[config.mk]
export PLATFORM = ihp-sg13g2
export DESIGN_NAME = sdram_loader
export DESIGN_NICKNAME = d
export VERILOG_FILES = /design/src/rtl/sdram_loader.sv
export SDC_FILE = /design/constraint.sdc
export NUM_CORES = 1
export LEC_CHECK = 0
export BUFFER_PORTS_ARGS = -buffer_cell sg13g2_buf_2
export CAP_MARGIN = 15
export CORE_UTILIZATION = 35
export CTS_BUF_LIST = sg13g2_buf_4
export DETAILED_ROUTE_END_ITERATION = 8
export HOLD_SLACK_MARGIN = 0.12
export PLACE_DENSITY = 0.61
export SLEW_MARGIN = 20
export SYNTH_ARGS = -nofsm -noshare
export SYNTH_HDL_FRONTEND = slang
export SYNTH_SLANG_ARGS = --single-unit
[constraint.sdc]
create_clock -name clk -period 1.68 [get_ports clk]
set_input_delay 0.168 -clock clk [delete_from_list [all_inputs] [get_ports clk]]
set_output_delay 0.168 -clock clk [all_outputs]
set_load 0.1 [all_outputs]
[src/rtl/sdram_loader.sv]
// rtl/sdram_loader.sv - byte stream to 16-bit SDRAM word writer over a toggle req/ack channel
// Purpose: packs an 8-bit valid/ready stream little-endian into 16-bit words and
//   writes them to consecutive word addresses starting at base_addr.
// Ports:
//   clk, rst_n                    clock, asynchronous active-low reset
//   start, base_addr, flush       load control (start latches base, flush ends the image)
//   s_data, s_valid, s_ready      byte stream in
//   busy, done, word_count        load status
//   verify_err                    sticky read-back mismatch (0 unless verify is built in)
//   ram_req/ram_ack/ram_we/ram_address/ram_data_write/ram_data_read
//                                 one channel of the SDRAM controller, toggle handshake
// Option: define SDRAM_LOADER_VERIFY_EN to read back and compare every written word.
module sdram_loader #(
  parameter int unsigned ADDR_BITS = 23,
  parameter logic [7:0]  PAD_BYTE  = 8'hFF
) (
  input  logic                 clk,
  input  logic                 rst_n,
  input  logic                 start,
  input  logic [ADDR_BITS-1:0] base_addr,
  input  logic [7:0]           s_data,
  input  logic                 s_valid,
  output logic                 s_ready,
  input  logic                 flush,
  output logic                 busy,
  output logic                 done,
  output logic [ADDR_BITS:0]   word_count,
  output logic                 verify_err,
  output logic                 ram_req,
  input  logic                 ram_ack,
  output logic                 ram_we,
  output logic [ADDR_BITS-1:0] ram_address,
  output logic [15:0]          ram_data_write,
  input  logic [15:0]          ram_data_read
);

  typedef enum logic [1:0] {
    ST_IDLE   = 2'd0,
    ST_LOAD   = 2'd1,
    ST_DRAIN  = 2'd2,
    ST_FINISH = 2'd3
  } state_t;

  localparam logic [ADDR_BITS-1:0] ADDR_ONE = {{(ADDR_BITS-1){1'b0}}, 1'b1};
  localparam logic [ADDR_BITS:0]   CNT_ONE  = {{ADDR_BITS{1'b0}}, 1'b1};

  state_t                 state_q, state_d;
  logic [7:0]             lo_q, lo_d;
  logic                   have_lo_q, have_lo_d;
  logic [15:0]            pend_q, pend_d;
  logic                   pend_valid_q, pend_valid_d;
  logic [ADDR_BITS-1:0]   cur_addr_q, cur_addr_d;
  logic [ADDR_BITS:0]     word_count_q, word_count_d;
  // txn_q marks a transaction we launched and have not yet retired; it lets the
  // ack be seen exactly once even though req == ack persists afterwards.
  logic                   txn_q, txn_d;
  logic                   ram_req_q, ram_req_d;
  logic                   ram_we_q, ram_we_d;
  logic [ADDR_BITS-1:0]   ram_address_q, ram_address_d;
  logic [15:0]            ram_data_write_q, ram_data_write_d;
  logic                   busy_q, busy_d;
  logic                   done_q, done_d;

  logic                   chan_idle;
  logic                   accept;

`ifdef SDRAM_LOADER_VERIFY_EN
  logic                   rd_q, rd_d;
  logic                   verify_err_q, verify_err_d;
  assign verify_err = verify_err_q;
`else
  logic                   unused_ram_data_read;
  assign unused_ram_data_read = ^ram_data_read;
  assign verify_err = 1'b0;
`endif

  assign chan_idle      = (ram_req_q == ram_ack);
  // Stall only when both the half-word and the pending word are occupied.
  assign s_ready        = busy_q && (state_q != ST_DRAIN) && !(have_lo_q && pend_valid_q);
  assign accept         = s_valid && s_ready;

  assign busy           = busy_q;
  assign done           = done_q;
  assign word_count     = word_count_q;
  assign ram_req        = ram_req_q;
  assign ram_we         = ram_we_q;
  assign ram_address    = ram_address_q;
  assign ram_data_write = ram_data_write_q;

  always_comb begin
    state_d          = state_q;
    lo_d             = lo_q;
    have_lo_d        = have_lo_q;
    pend_d           = pend_q;
    pend_valid_d     = pend_valid_q;
    cur_addr_d       = cur_addr_q;
    word_count_d     = word_count_q;
    txn_d            = txn_q;
    ram_req_d        = ram_req_q;
    ram_we_d         = ram_we_q;
    ram_address_d    = ram_address_q;
    ram_data_write_d = ram_data_write_q;
    busy_d           = busy_q;
    done_d           = 1'b0;
`ifdef SDRAM_LOADER_VERIFY_EN
    rd_d             = rd_q;
    verify_err_d     = verify_err_q;
`endif

    // Channel side: retire an acknowledged transaction, else launch the pending word.
    if (txn_q && chan_idle) begin
`ifdef SDRAM_LOADER_VERIFY_EN
      if (!rd_q) begin
        // Write landed: read the same word back; address and data stay put.
        ram_we_d  = 1'b0;
        ram_req_d = ~ram_req_q;
        rd_d      = 1'b1;
      end else begin
        rd_d         = 1'b0;
        txn_d        = 1'b0;
        cur_addr_d   = cur_addr_q + ADDR_ONE;
        word_count_d = word_count_q + CNT_ONE;
        if (ram_data_read != ram_data_write_q) begin
          verify_err_d = 1'b1;
        end
      end
`else
      txn_d        = 1'b0;
      cur_addr_d   = cur_addr_q + ADDR_ONE;
      word_count_d = word_count_q + CNT_ONE;
`endif
    end else if (pend_valid_q && chan_idle && !txn_q) begin
      ram_we_d         = 1'b1;
      ram_address_d    = cur_addr_q;
      ram_data_write_d = pend_q;
      ram_req_d        = ~ram_req_q;
      pend_valid_d     = 1'b0;
      txn_d            = 1'b1;
    end

    // Byte assembly. A second byte is only accepted while pending is empty,
    // so this never collides with the launch above clearing pend_valid.
    if (accept) begin
      if (have_lo_q) begin
        pend_d       = {s_data, lo_q};
        pend_valid_d = 1'b1;
        have_lo_d    = 1'b0;
      end else begin
        lo_d      = s_data;
        have_lo_d = 1'b1;
      end
    end

    case (state_q)
      ST_IDLE: begin
        if (start && chan_idle) begin
          state_d      = ST_LOAD;
          busy_d       = 1'b1;
          cur_addr_d   = base_addr;
          word_count_d = '0;
          have_lo_d    = 1'b0;
          pend_valid_d = 1'b0;
`ifdef SDRAM_LOADER_VERIFY_EN
          verify_err_d = 1'b0;
`endif
        end
      end
      ST_LOAD: begin
        if (flush) begin
          state_d = ST_DRAIN;
        end
      end
      ST_DRAIN: begin
        if (have_lo_q && !pend_valid_q) begin
          pend_d       = {PAD_BYTE, lo_q};
          pend_valid_d = 1'b1;
          have_lo_d    = 1'b0;
        end
        if (!have_lo_q && !pend_valid_q && chan_idle && !txn_q) begin
          state_d = ST_FINISH;
          done_d  = 1'b1;
          busy_d  = 1'b0;
        end
      end
      ST_FINISH: begin
        state_d = ST_IDLE;
      end
      default: begin
        state_d = ST_IDLE;
      end
    endcase
  end

  always_ff @(posedge clk or negedge rst_n) begin
    if (!rst_n) begin
      state_q          <= ST_IDLE;
      lo_q             <= '0;
      have_lo_q        <= 1'b0;
      pend_q           <= '0;
      pend_valid_q     <= 1'b0;
      cur_addr_q       <= '0;
      word_count_q     <= '0;
      txn_q            <= 1'b0;
      ram_req_q        <= 1'b0;
      ram_we_q         <= 1'b0;
      ram_address_q    <= '0;
      ram_data_write_q <= '0;
      busy_q           <= 1'b0;
      done_q           <= 1'b0;
`ifdef SDRAM_LOADER_VERIFY_EN
      rd_q             <= 1'b0;
      verify_err_q     <= 1'b0;
`endif
    end else begin
      state_q          <= state_d;
      lo_q             <= lo_d;
      have_lo_q        <= have_lo_d;
      pend_q           <= pend_d;
      pend_valid_q     <= pend_valid_d;
      cur_addr_q       <= cur_addr_d;
      word_count_q     <= word_count_d;
      txn_q            <= txn_d;
      ram_req_q        <= ram_req_d;
      ram_we_q         <= ram_we_d;
      ram_address_q    <= ram_address_d;
      ram_data_write_q <= ram_data_write_d;
      busy_q           <= busy_d;
      done_q           <= done_d;
`ifdef SDRAM_LOADER_VERIFY_EN
      rd_q             <= rd_d;
      verify_err_q     <= verify_err_d;
`endif
    end
  end

endmodule
# Word level (Yosys, flattened, before mapping)
# Index checks and enable logic that the tools add are counted.
[word_totals]
regBits = 119
word_cells = 83
inputBits = 53
output_inout_bits = 69
[classes]
reduce_logical = 23
n_mux = 33
n_addsub = 2
bitwise = 3
eq_ne = 8
[op_table]
columns = ["operator", "n"]
rows = [
  ["2-to-1 mux 24 bit", 3],
  ["2-to-1 mux 23 bit", 3],
  ["2-to-1 mux 16 bit", 4],
  ["adder 24 x 1 -> 24 bit (second input constant)", 1],
  ["adder 23 x 1 -> 23 bit (second input constant)", 1],
  ["2-to-1 mux 1 bit", 16],
  ["logical AND 1 bit", 12],
  ["!= test 2 bit (second input constant)", 4],
  ["one-hot mux 2 bit (4 select lines)", 1],
  ["2-to-1 mux 2 bit", 3],
  ["one-hot mux 1 bit (2 select lines)", 3],
  ["AND reduction 3 bit", 2],
  ["== test 2 bit (second input constant)", 2],
  ["zero test 1 bit", 4],
  ["AND reduction 2 bit", 2],
  ["nonzero test 2 bit", 2],
  ["inverter 1 bit", 3],
  ["== test 2 x 1 -> 1 bit (second input constant)", 1],
  ["zero test 2 bit", 1],
  ["== test 1 bit", 1],
]

# Depth between registers and ports, before layout
# Gate-level depths: netlist (run 1).
[depth]
ltp_word = 9
mapped_depth = 8
mapped_depth_nobuf = 5

# Least setup slack after synthesis (run 1)
# No wires, ideal clock.
[synth_path]
path_type = "register to register"
from = "reg ram_req_q (netlist: ram_req)"
to = "reg word_count_q[20] (netlist: word_count[20])"
synth_period_minus_slack_ps = 1658
setup_slack_ps = 22
path_buffers = 1
path_stages_with_launch = 7
setup_ps = 124
t_required_ps = 1556
arrival_ps = 1534
path_cell_list = "dfrbpq_1 xor2_1 nor4_2 buf_4 nand4_1 xor2_1 nor2_1"
[synth_via]
elab_chain_cells = 5
elab_cells_between_ends = 6
cone_classes = "1 x eq/ne; 3 x mux; 2 x reduce/logical"
[synth_rtl]
columns = ["item", "line_no", "source"]
rows = [
  ["start, declared", "57", "logic ram_req_q, ram_req_d;"],
  ["start signal, assigned", "223", "ram_req_q <= ram_req_d;"],
  ["== test 1 bit *", "77", "assign chan_idle = (ram_req_q == ram_ack);"],
  ["logical AND 1 bit", "111", "if (txn_q && chan_idle) begin"],
  ["2-to-1 mux 24 bit", "111", ""],
  ["2-to-1 mux 24 bit", "156", "if (start && chan_idle) begin"],
  ["2-to-1 mux 24 bit *", "154", "case (state_q)"],
  ["named net word_count_d[20]", "53", "logic [ADDR_BITS:0] word_count_q, word_count_d;"],
  ["end signal, assigned", "221", "word_count_q <= word_count_d;"],
  ["end, declared", "53", ""],
]
# The timed path passes the listed nets; every way through them passes the cells marked *.
# A chain may end at the register's enable or synchronous reset.

# Final worst setup path (run 1)
[layout_path]
from = "reg cur_addr_q[2]"
to = "reg cur_addr_q[21]"
[layout_via]
elab_chain_cells = 4
[layout_rtl]
columns = ["item", "line_no", "source"]
rows = [
  ["start, declared", "52", "logic [ADDR_BITS-1:0] cur_addr_q, cur_addr_d;"],
  ["start signal, assigned", "220", "cur_addr_q <= cur_addr_d;"],
  ["adder 23 x 1 -> 23 bit *", "129", "cur_addr_d = cur_addr_q + ADDR_ONE;"],
  ["2-to-1 mux 23 bit *", "111", ""],
  ["2-to-1 mux 23 bit", "156", ""],
  ["2-to-1 mux 23 bit *", "154", ""],
  ["named net cur_addr_d[21]", "52", ""],
]
# Marked as above.

==> metrics.yaml, run 1 <==
p_leak_nw: 991
clk_pin_slew_ns: 0.04
synth_area_leaders: "dfrbpq_1 (61%), mux2_1 (11%), xor2_1 (5.5%), nand2_1 (4.0%), nand3_1 (2.7%)"
grtUsageTotal_pct: 6.41
wirelength_mm: 18.5
p_sw_share_pct: 33.0
synth_cells: 451
ir_drop_v: 0.0162
clkLatencyLatePin_ns: 0.39
startpoint_type: "register"
grt_antenna_before_repair: 0
cp-end-kind: "register"
nWellTaps: 0
dpl.hpwl_mm: 13.6
place_area_um2: 10700
synth_commonest_cells: "dfrbpq_1 (119), mux2_1 (57), nand2_1 (52)"
final_nets: 725
grt_pass1_wl_mm: 29.1
place.gp.congestion: 0.520
required_ns: 1.94
reg2reg_setup_slack_ns: 0.26
fp.dieH_um: 200
failed_checks: "fanout limit"
ys_ff_latch: 119
cts_made_buffers: 49
reg2reg_to: "cur_addr_q[21]"
yosysMostFrequentCell: "dfrbpq_1"
cts_sinks: 119
port_buffers: 104
post-route-min-period_ns: 1.42
endpoint: "cur_addr_q[21]"
netlist_area_um2: 9540
status: "finished with violations"
worstMarginPinSlew_ns: 0.348
area_growth_pct: 26.5
start_util_pct: 35.6
cts_hold_buf: 35
drv_fanout: 1
crit_start: "cur_addr_q[2]"
cts_buffer_depth: 3
synth_ff_type: "dfrbpq_1"
avgSynthCellArea_um2: 21.1
post-route-period-util_pct: 84.5
grtUsagemetal3_pct: 10.2
synth_nets: 504
top_usage_layer: "Metal2"
cap_violations: 0
cts_root_buf: "buf_4"
relSlewSlack_pct: 86.1
ys_seq_area_share_pct: 61.1
routed-via-count: 3867
p_per_area_nw_per_um2: 943
r2r_cells: 6
netlist.top_cell.by_area: "dfrbpq_1"
diodes: 0
drt-initial-drc-count: 130
drive_gt1_share_pct: 24.6
grt_pass1_vias: 4187
synth_cell_type_count: 27
cp_max_fo: 8
metal2_usage_pct: 16.0
max_freq_ghz: 0.704
fin_skew_ns: 0.0107
synth.top_cell.area_share_pct: 61.1
stdcell_area_um2: 12100
fin_util_pct: 45.1
cts_resized: 0
dieArea_um2: 40000
ios: 122
pre_cts_ws_ns: 0.280
finalSetupTns_ns: 0
die_w_um: 200
slew_violations: 0
wl_per_cell_um: 27.3
p_int_w: 0.00762
grtUsagemetal4_pct: 0
firstDrtPassIters: 4
seqPwrFrac_pct: 51.1
cts_tree: "built"
grt_max_degree: 17
drc: 0
htree_levels: 5
post-cts-setup-buffers: 0
grt-ovfl-total: 0
yosys_warnings: 1
setup-violations-final: 0
ant_nets: 0
holdWs_ns: 0.182
rsz0062_at_grt: "no"
setup_slack_ns: 0.260
min_path_type: "in2async"
timing.rr.start: "cur_addr_q[2]"
arrival_ns: 1.68
hold_violations: 0
clockPowerShare_pct: 16.3
critical_path_class: "reg2reg"
core_area_um2: 26800
power_frac_comb_pct: 32.6
netSwitchingPower_w: 0.00375
num_rows: 43
viasPerCell: 5.70
## metal layers
metal	wire length, um	vias up
Metal1	-	2092
Metal2	10400	1748
Metal3	8070	27
Metal4	54	0
Metal5	0	-
## through the flow
| step | std cells | power, W |
|---|---|---|
| 2_1_floorplan | 451 | 0.00865 |
| 3_3_place_gp | 586 | 0.00950 |
| 3_5_place_dp | 586 | 0.00956 |
| 4_1_cts | 679 | 0.0115 |
| 5_1_grt | 679 | 0.0119 |
| 6_report | 679 | 0.0114 |
## cells in the final DEF (no fill, tap or decap)
master and n:
a21oi_1 5, buf_2 111, nor2_1 28, dlygate4sd3_1 35
and4_1 4, nand4_1 22, buf_4 50, or3_1 2
nor3_1 3, tielo 1, dfrbpq_1 119, nand3_1 28
xnor2_1 12, xor2_1 36, and3_1 3, inv_1 15
and2_1 7, nor2_2 2, buf_1 47, nand2b_1 4
nor4_2 1, buf_8 2, a21o_1 1, nor4_1 1
nand2_1 52, mux2_1 57, o21ai_1 26, nor2b_1 4
nor3_2 1
## cells by family after synthesis
family	count (synthesis)	synth area share [%]
buffers and inverters	32	2.59
AO/OA/AOI/OAI	32	3.08
XOR/XNOR	48	7.30
other	1	0.0761
multiplexers	57	10.8
AND/OR/NAND/NOR	162	15.0
flip-flops	119	61.1
## worst min path at each step
stage,from,end,slack [ns],cells past startpoint
2_1_floorplan,base_addr[0],cur_addr_q[0],0.26,2
3_3_place_gp,ram_we,ram_we,0.27,1
3_5_place_dp,ram_we,ram_we,0.28,1
4_1_cts,rst_n,cur_addr_q[0],0.19,2
5_1_grt,rst_n,cur_addr_q[0],0.17,2
6_report,rst_n,cur_addr_q[0],0.18,2
## layout make-up
type | count | area (um^2)
Fill cell | 1578 | 14700
Sequential cell | 119 | 5830
Timing Repair Buffer | 196 | 1980
Inverter | 6 | 32.7
Clock inverter | 9 | 49.0
Clock buffer | 49 | 711
Tie cell | 1 | 7.26
Multi-Input combinational cell | 299 | 3450
## state kept, by name, summed over array words and instances, names as in the netlist, 2 cells and up
| name | flops |
|---|---|
| cur_addr_q | 23 |
| lo_q | 8 |
| pend_q | 16 |
| ram_address | 23 |
| ram_data_write | 16 |
| state_q | 2 |
| word_count | 24 |
## power groups by stage
stage,Combinational (W),Clock (W),Sequential [W]
6_report,0.00370,0.00185,0.00582
5_1_grt,0.00391,0.00205,0.00593
4_1_cts,0.00374,0.00190,0.00584
3_5_place_dp,0.00368,0,0.00588
3_3_place_gp,0.00365,0,0.00584
2_1_floorplan,0.00135,0,0.00730
## critical path: stages, from the launching register on
cell and delay [ns]:
dfrbpq_1 0.27, nand4_1 0.19, nor2_1 0.26, buf_2 0.19, nand4_1 0.15, xnor2_1 0.12, mux2_1 0.11
Power figures use the tool's default switching activity.
==> run 2: changes to the inputs <==
PLACE_DENSITY = 0.63   (was 0.61)
clock period = 1.3 ns   (was 1.68 ns; I/O delays follow)
==> metrics.yaml, run 2 (same netlist as run 1, synthesis figures left out) <==
fin_skew_ns: 0.0135  # +0.00278 ns
viasPerCell: 5.77  # +1.3%
ir_drop_v: 0.0132  # -18%
diodes: 0  # unchanged
netSwitchingPower_w: 0.00494  # +32%
status: "finished with violations"
seq_area_um2: 5860  # +0.50%
place_area_um2: 10900  # +2.0%
finalSetupTns_ns: 0  # unchanged
setup_slack_ns: 0.0655  # -0.195 ns
port_buffers: 104  # unchanged
setup-violations-final: 0  # unchanged
min_path_type: "in2reg"
post-route-min-period_ns: 1.23  # -0.185 ns
multi_input_area_um2: 3470  # +0.47%
cp-end-kind: "register"
cts_tree: "built"
required_ns: 1.56  # -0.38 ns
final_cell_mix: "buf_2 (121), dfrbpq_1 (103), buf_4 (58)"
dieArea_um2: 40000  # unchanged
crit_path_frequent_cell: "nand4_1"
pre_cts_ws_ns: -0.0227  # -0.303 ns
place.gp.congestion: 0.501  # -3.6%
p_leak_nw: 981  # -1.0%
nWellTaps: 0  # unchanged
hold_depth: 4
dpl.hpwl_mm: 13.9  # +2.0%
wl_per_cell_um: 27.2  # -0.29%
arrival_ns: 1.49  # -0.19 ns
start_util_pct: 35.6  # unchanged
critPathBufInv: 1  # unchanged
crit_family: "simple AND/OR/NAND/NOR gates"
htree_levels: 5  # unchanged
routed-via-count: 4022  # +4.0%
post-route-period-util_pct: 95.0  # +10 points
crit_path_cell_trace: "nand4_1 -> nor2_2 -> buf_2 -> nand4_1 -> xor2_1 -> o21ai_1"
drc: 0  # unchanged
startpoint_type: "register"
clk_pin_slew_ns: 0.04  # about the same
hold_violations: 0  # unchanged
drv_fanout: 1  # unchanged
cts_sinks: 119  # unchanged
p_int_w: 0.0100  # +32%
cts_root_buf: "buf_4"
r2r_cells: 6  # unchanged
cts_buffer_depth: 3  # unchanged
largest_reg_flops: 24  # unchanged
relSlewSlack_pct: 89.3  # +3.1 points
cts_made_buffers: 49  # unchanged
grt_antenna_before_repair: 0  # unchanged
stdcell_area_um2: 12400  # +2.7%
clockPowerShare_pct: 16.2  # about the same
layout_commonest_cell: "buf_2"
die_w_um: 200  # unchanged
power_frac_comb_pct: 33.9  # +1.3 points
max_freq_ghz: 0.810  # +15%
area_growth_pct: 29.9
slew_violations: 0  # unchanged
grt_pass1_vias: 4306  # +2.8%
grt-ovfl-total: 0  # unchanged
firstDrtPassIters: 4  # unchanged
cap_violations: 0  # unchanged
seqPwrFrac_pct: 49.9  # -1.2 points
worstMarginPinSlew_ns: 0.270  # -0.0784 ns
num_rows: 43  # unchanged
ant_nets: 0  # unchanged
p_sw_share_pct: 33.0  # about the same
fillerInstances: 1552  # -1.6%
cp_max_fo: 8  # unchanged
critical_path_class: "reg2reg"
fp.dieH_um: 200  # unchanged
drive_gt1_share_pct: 29.8  # +5.2 points
clkLatencyLatePin_ns: 0.39  # about the same
final_nets: 741  # +2.2%
p_per_area_nw_per_um2: 1210  # +28%
grtUsageTotal_pct: 6.49  # +0.081 points
crit_path_top_delay_cell: "dfrbpq_1"
ios: 122  # unchanged
slowest_delay_ns: 0.23  # -0.04 ns
drt-initial-drc-count: 203  # +56%
cp.depth: 6  # unchanged
core_area_um2: 26800  # unchanged
grt_pass1_wl_mm: 29.3  # +0.69%
grt_max_degree: 17  # unchanged
failed_checks: "fanout limit"
wirelength_mm: 19.0  # +2.4%
run 2: what timing repair did:
item / in CTS / in global routing
setup buffers: 1 / 3
pin swaps: 1 / 2
resized for setup: 1 / 8
hold buffers: 36 / 0
endpoints found under the setup margin: 6 / 28
endpoints found under the hold margin: 46 / 0
run 2: metrics by stage:
stage	cells	total power [W]	util [%]	hold WS, ns
3_5_place_dp	597	0.0125	40.9	0.280
5_1_grt	697	0.0156	46.3	0.236
4_1_cts	694	0.0150	46.0	0.252
3_3_place_gp	597	0.0124	40.9	0.276
6_report	697	0.0150	46.3	0.279
2_1_floorplan	451	0.0112	-	0.226
run 2: power groups by stage:
stage	Sequential (W)	Clock [W]	Combinational [W]
finish	0.00748	0.00242	0.00508
CTS	0.00750	0.00246	0.00508
detailed placement	0.00754	0	0.00499
global placement	0.00751	0	0.00492
global route	0.00761	0.00266	0.00538
floorplan	0.00944	0	0.00178
run 2: path summary, 6_finish.rpt:
path	from	endpoint	slack (ns)
max	cur_addr_q[5]	cur_addr_q[18]	0.07
min	base_addr[11]	cur_addr_q[11]	0.28
max reg2reg	cur_addr_q[5]	cur_addr_q[18]	0.07
min reg2reg	ram_we	ram_we	0.28
max in group asynchronous	rst_n	ram_address[10]	0.47
min in group asynchronous	rst_n	cur_addr_q[1]	0.37
run 2: final cells by class:
| type | count | share of cell area [%] |
|---|---|---|
| sequential | 119 | 47.3 |
| multi-input combinational | 299 | 28.0 |
| timing repair buffer | 212 | 18.1 |
| clock buffer | 49 | 5.74 |
| clock inverter | 11 | 0.483 |
| inverter | 6 | 0.264 |
| tie | 1 | 0.0586 |
run 2: metal layers:
metal | part of all wire (%) | global-route usage [%] | vias up | routed length (um)
Metal5 | 0 | 0 | - | 0
Metal1 | - | - | 2126 | -
Metal2 | 56 | 16.6 | 1846 | 10700
Metal3 | 42 | 10.0 | 50 | 8000
Metal4 | 1.4 | 0 | 0 | 266
run 2: worst register-to-register path, stage delays in order, from the launching register on:
cell and delay [ns]:
dfrbpq_1 0.23, nand4_1 0.20, nor2_2 0.13, buf_2 0.15, nand4_1 0.16, xor2_1 0.14
o21ai_1 0.10
==> run 3: changes to the inputs <==
PLACE_DENSITY = 0.61   (was 0.63)
clock period = 1.5 ns   (was 1.3 ns; I/O delays follow)
==> metrics.yaml, run 3 (same netlist as run 1, synthesis figures left out) <==
routed-via-count: 3945  # -1.9%
cts_sinks: 119  # unchanged
grt_antenna_before_repair: 0  # unchanged
final_cell_mix: "dfrbpq_1 (115), buf_2 (112), mux2_1 (57)"
clk_pin_slew_ns: 0.03  # about the same
fp.dieH_um: 200  # unchanged
crit_path_frequent_cell: "nand4_1"
drt-initial-drc-count: 160  # -21%
worstMarginPinSlew_ns: 0.319  # +0.0492 ns
cts_resized: 0  # -1
grt_pass1_vias: 4238  # -1.6%
p_per_area_nw_per_um2: 1050  # -13%
seq_area_um2: 5840  # -0.37%
cap_violations: 0  # unchanged
arrival_ns: 1.63  # +0.14 ns
grt-ovfl-total: 0  # unchanged
cts_root_buf: "buf_4"
cts_buffer_depth: 3  # unchanged
diodes: 0  # unchanged
htree_levels: 5  # unchanged
drc: 0  # unchanged
stdcell_area_um2: 12100  # -2.1%
crit_path_cell_trace: "nand4_1 -> nor4_2 -> buf_8 -> buf_1 -> nand4_1 -> xor2_1 -> nor2_1"
layout_commonest_cell: "dfrbpq_1"
critPathBufInv: 2  # +1
grt_max_degree: 17  # unchanged
slew_violations: 0  # unchanged
dp.cells: 588  # -1.5%
grt_pass1_wl_mm: 29.3  # -0.27%
setup-violations-final: 0  # unchanged
failed_checks: "fanout limit"
grtUsageTotal_pct: 6.47  # -0.020 points
largest_reg_flops: 24  # unchanged
fin_skew_ns: 0.00907  # -0.00443 ns
cp_max_fo: 8  # unchanged
critical_path_class: "reg2reg"
finalSetupTns_ns: 0  # unchanged
startpoint_type: "register"
final_nets: 731  # -1.3%
post-route-min-period_ns: 1.37  # +0.135 ns
wirelength_mm: 18.8  # -0.82%
viasPerCell: 5.75  # -0.34%
nWellTaps: 0  # unchanged
ant_nets: 0  # unchanged
num_rows: 43  # unchanged
area_growth_pct: 27.1
fin_cells: 686  # -1.6%
place.gp.congestion: 0.500  # -0.30%
max_freq_ghz: 0.730  # -9.8%
multi_input_area_um2: 3450  # -0.47%
start_util_pct: 35.6  # unchanged
cts_made_buffers: 49  # unchanged
rsz0062_at_grt: "no"
drv_fanout: 1  # unchanged
drive_gt1_share_pct: 25.1  # -4.8 points
fillerInstances: 1561  # +0.58%
die_w_um: 200  # unchanged
clkLatencyLatePin_ns: 0.38  # about the same
ir_drop_v: 0.0106  # -20%
post-route-period-util_pct: 91.3  # -3.7 points
place_area_um2: 10700  # -1.8%
status: "finished with violations"
cp-end-kind: "register"
firstDrtPassIters: 4  # unchanged
core_area_um2: 26800  # unchanged
wl_per_cell_um: 27.4  # +0.77%
relSlewSlack_pct: 87.3  # -2.0 points
cts_tree: "built"
ios: 122  # unchanged
crit_path_top_delay_cell: "nor4_2"
slowest_delay_ns: 0.27  # +0.04 ns
hold_violations: 0  # unchanged
dieArea_um2: 40000  # unchanged
dpl.hpwl_mm: 13.6  # -2.2%
p_leak_nw: 994  # +1.3%
required_ns: 1.76  # +0.20 ns
port_buffers: 104  # unchanged
crit_family: "simple AND/OR/NAND/NOR gates"
min_path_type: "reg2reg"
==> run 3: stage by stage <==
stage	worst slack [ns]	total power [W]	utilization (%)	hold WS (ns)
6_report	0.131	0.0128	45.3	0.281
5_1_grt	0.00217	0.0134	45.3	0.258
4_1_cts	0.108	0.0129	45.2	0.281
3_5_place_dp	0.104	0.0107	40.2	0.275
3_3_place_gp	0.117	0.0106	40.2	0.273
2_1_floorplan	0.0331	0.00969	-	0.246
==> run 3: area by class of cell <==
type | instances | area share [%]
clock buffers | 49 | 5.87
clock inverters | 10 | 0.449
inverters | 6 | 0.269
multi-input cells | 299 | 28.5
flip-flops and latches | 119 | 48.1
tie cells | 1 | 0.0599
repair buffers | 202 | 16.7
==> run 3: metal layers <==
metal   routed length (um)  vias up  global-route usage, %  part of all wire (%)
Metal3                8510       30                   10.5                    45
Metal4                  79        0                      0                  0.42
Metal1                   -     2101                      -                     -
Metal5                   0        -                      0                     0
Metal2               10200     1814                   15.9                    54
==> run 3: worst paths after layout <==
check | slack (ns) | depth (start not counted) | to | from
setup / recovery | 0.13 | 7 | word_count[23] | word_count[1]
hold / removal | 0.28 | 1 | ram_we | ram_we
setup reg to reg | 0.13 | 7 | word_count[23] | word_count[1]
hold reg to reg | 0.28 | 1 | ram_we | ram_we
max in group asynchronous | 0.56 | 4 | word_count[21] | rst_n
min in group asynchronous | 0.38 | 2 | ram_address[0] | rst_n
==> run 3: where the power goes <==
part	switching (W)	internal (W)	total [W]
combinational	0.00281	0.00136	0.00418
clock	0.000878	0.00121	0.00209
sequential	0.000536	0.00597	0.00650
total	0.00423	0.00854	0.0128
==> run 3: what timing repair did <==
item,CTS,global route
endpoints found under the hold margin,46,0
setup buffers,0,3
setup endpoints to repair,0,4
hold buffers,36,0
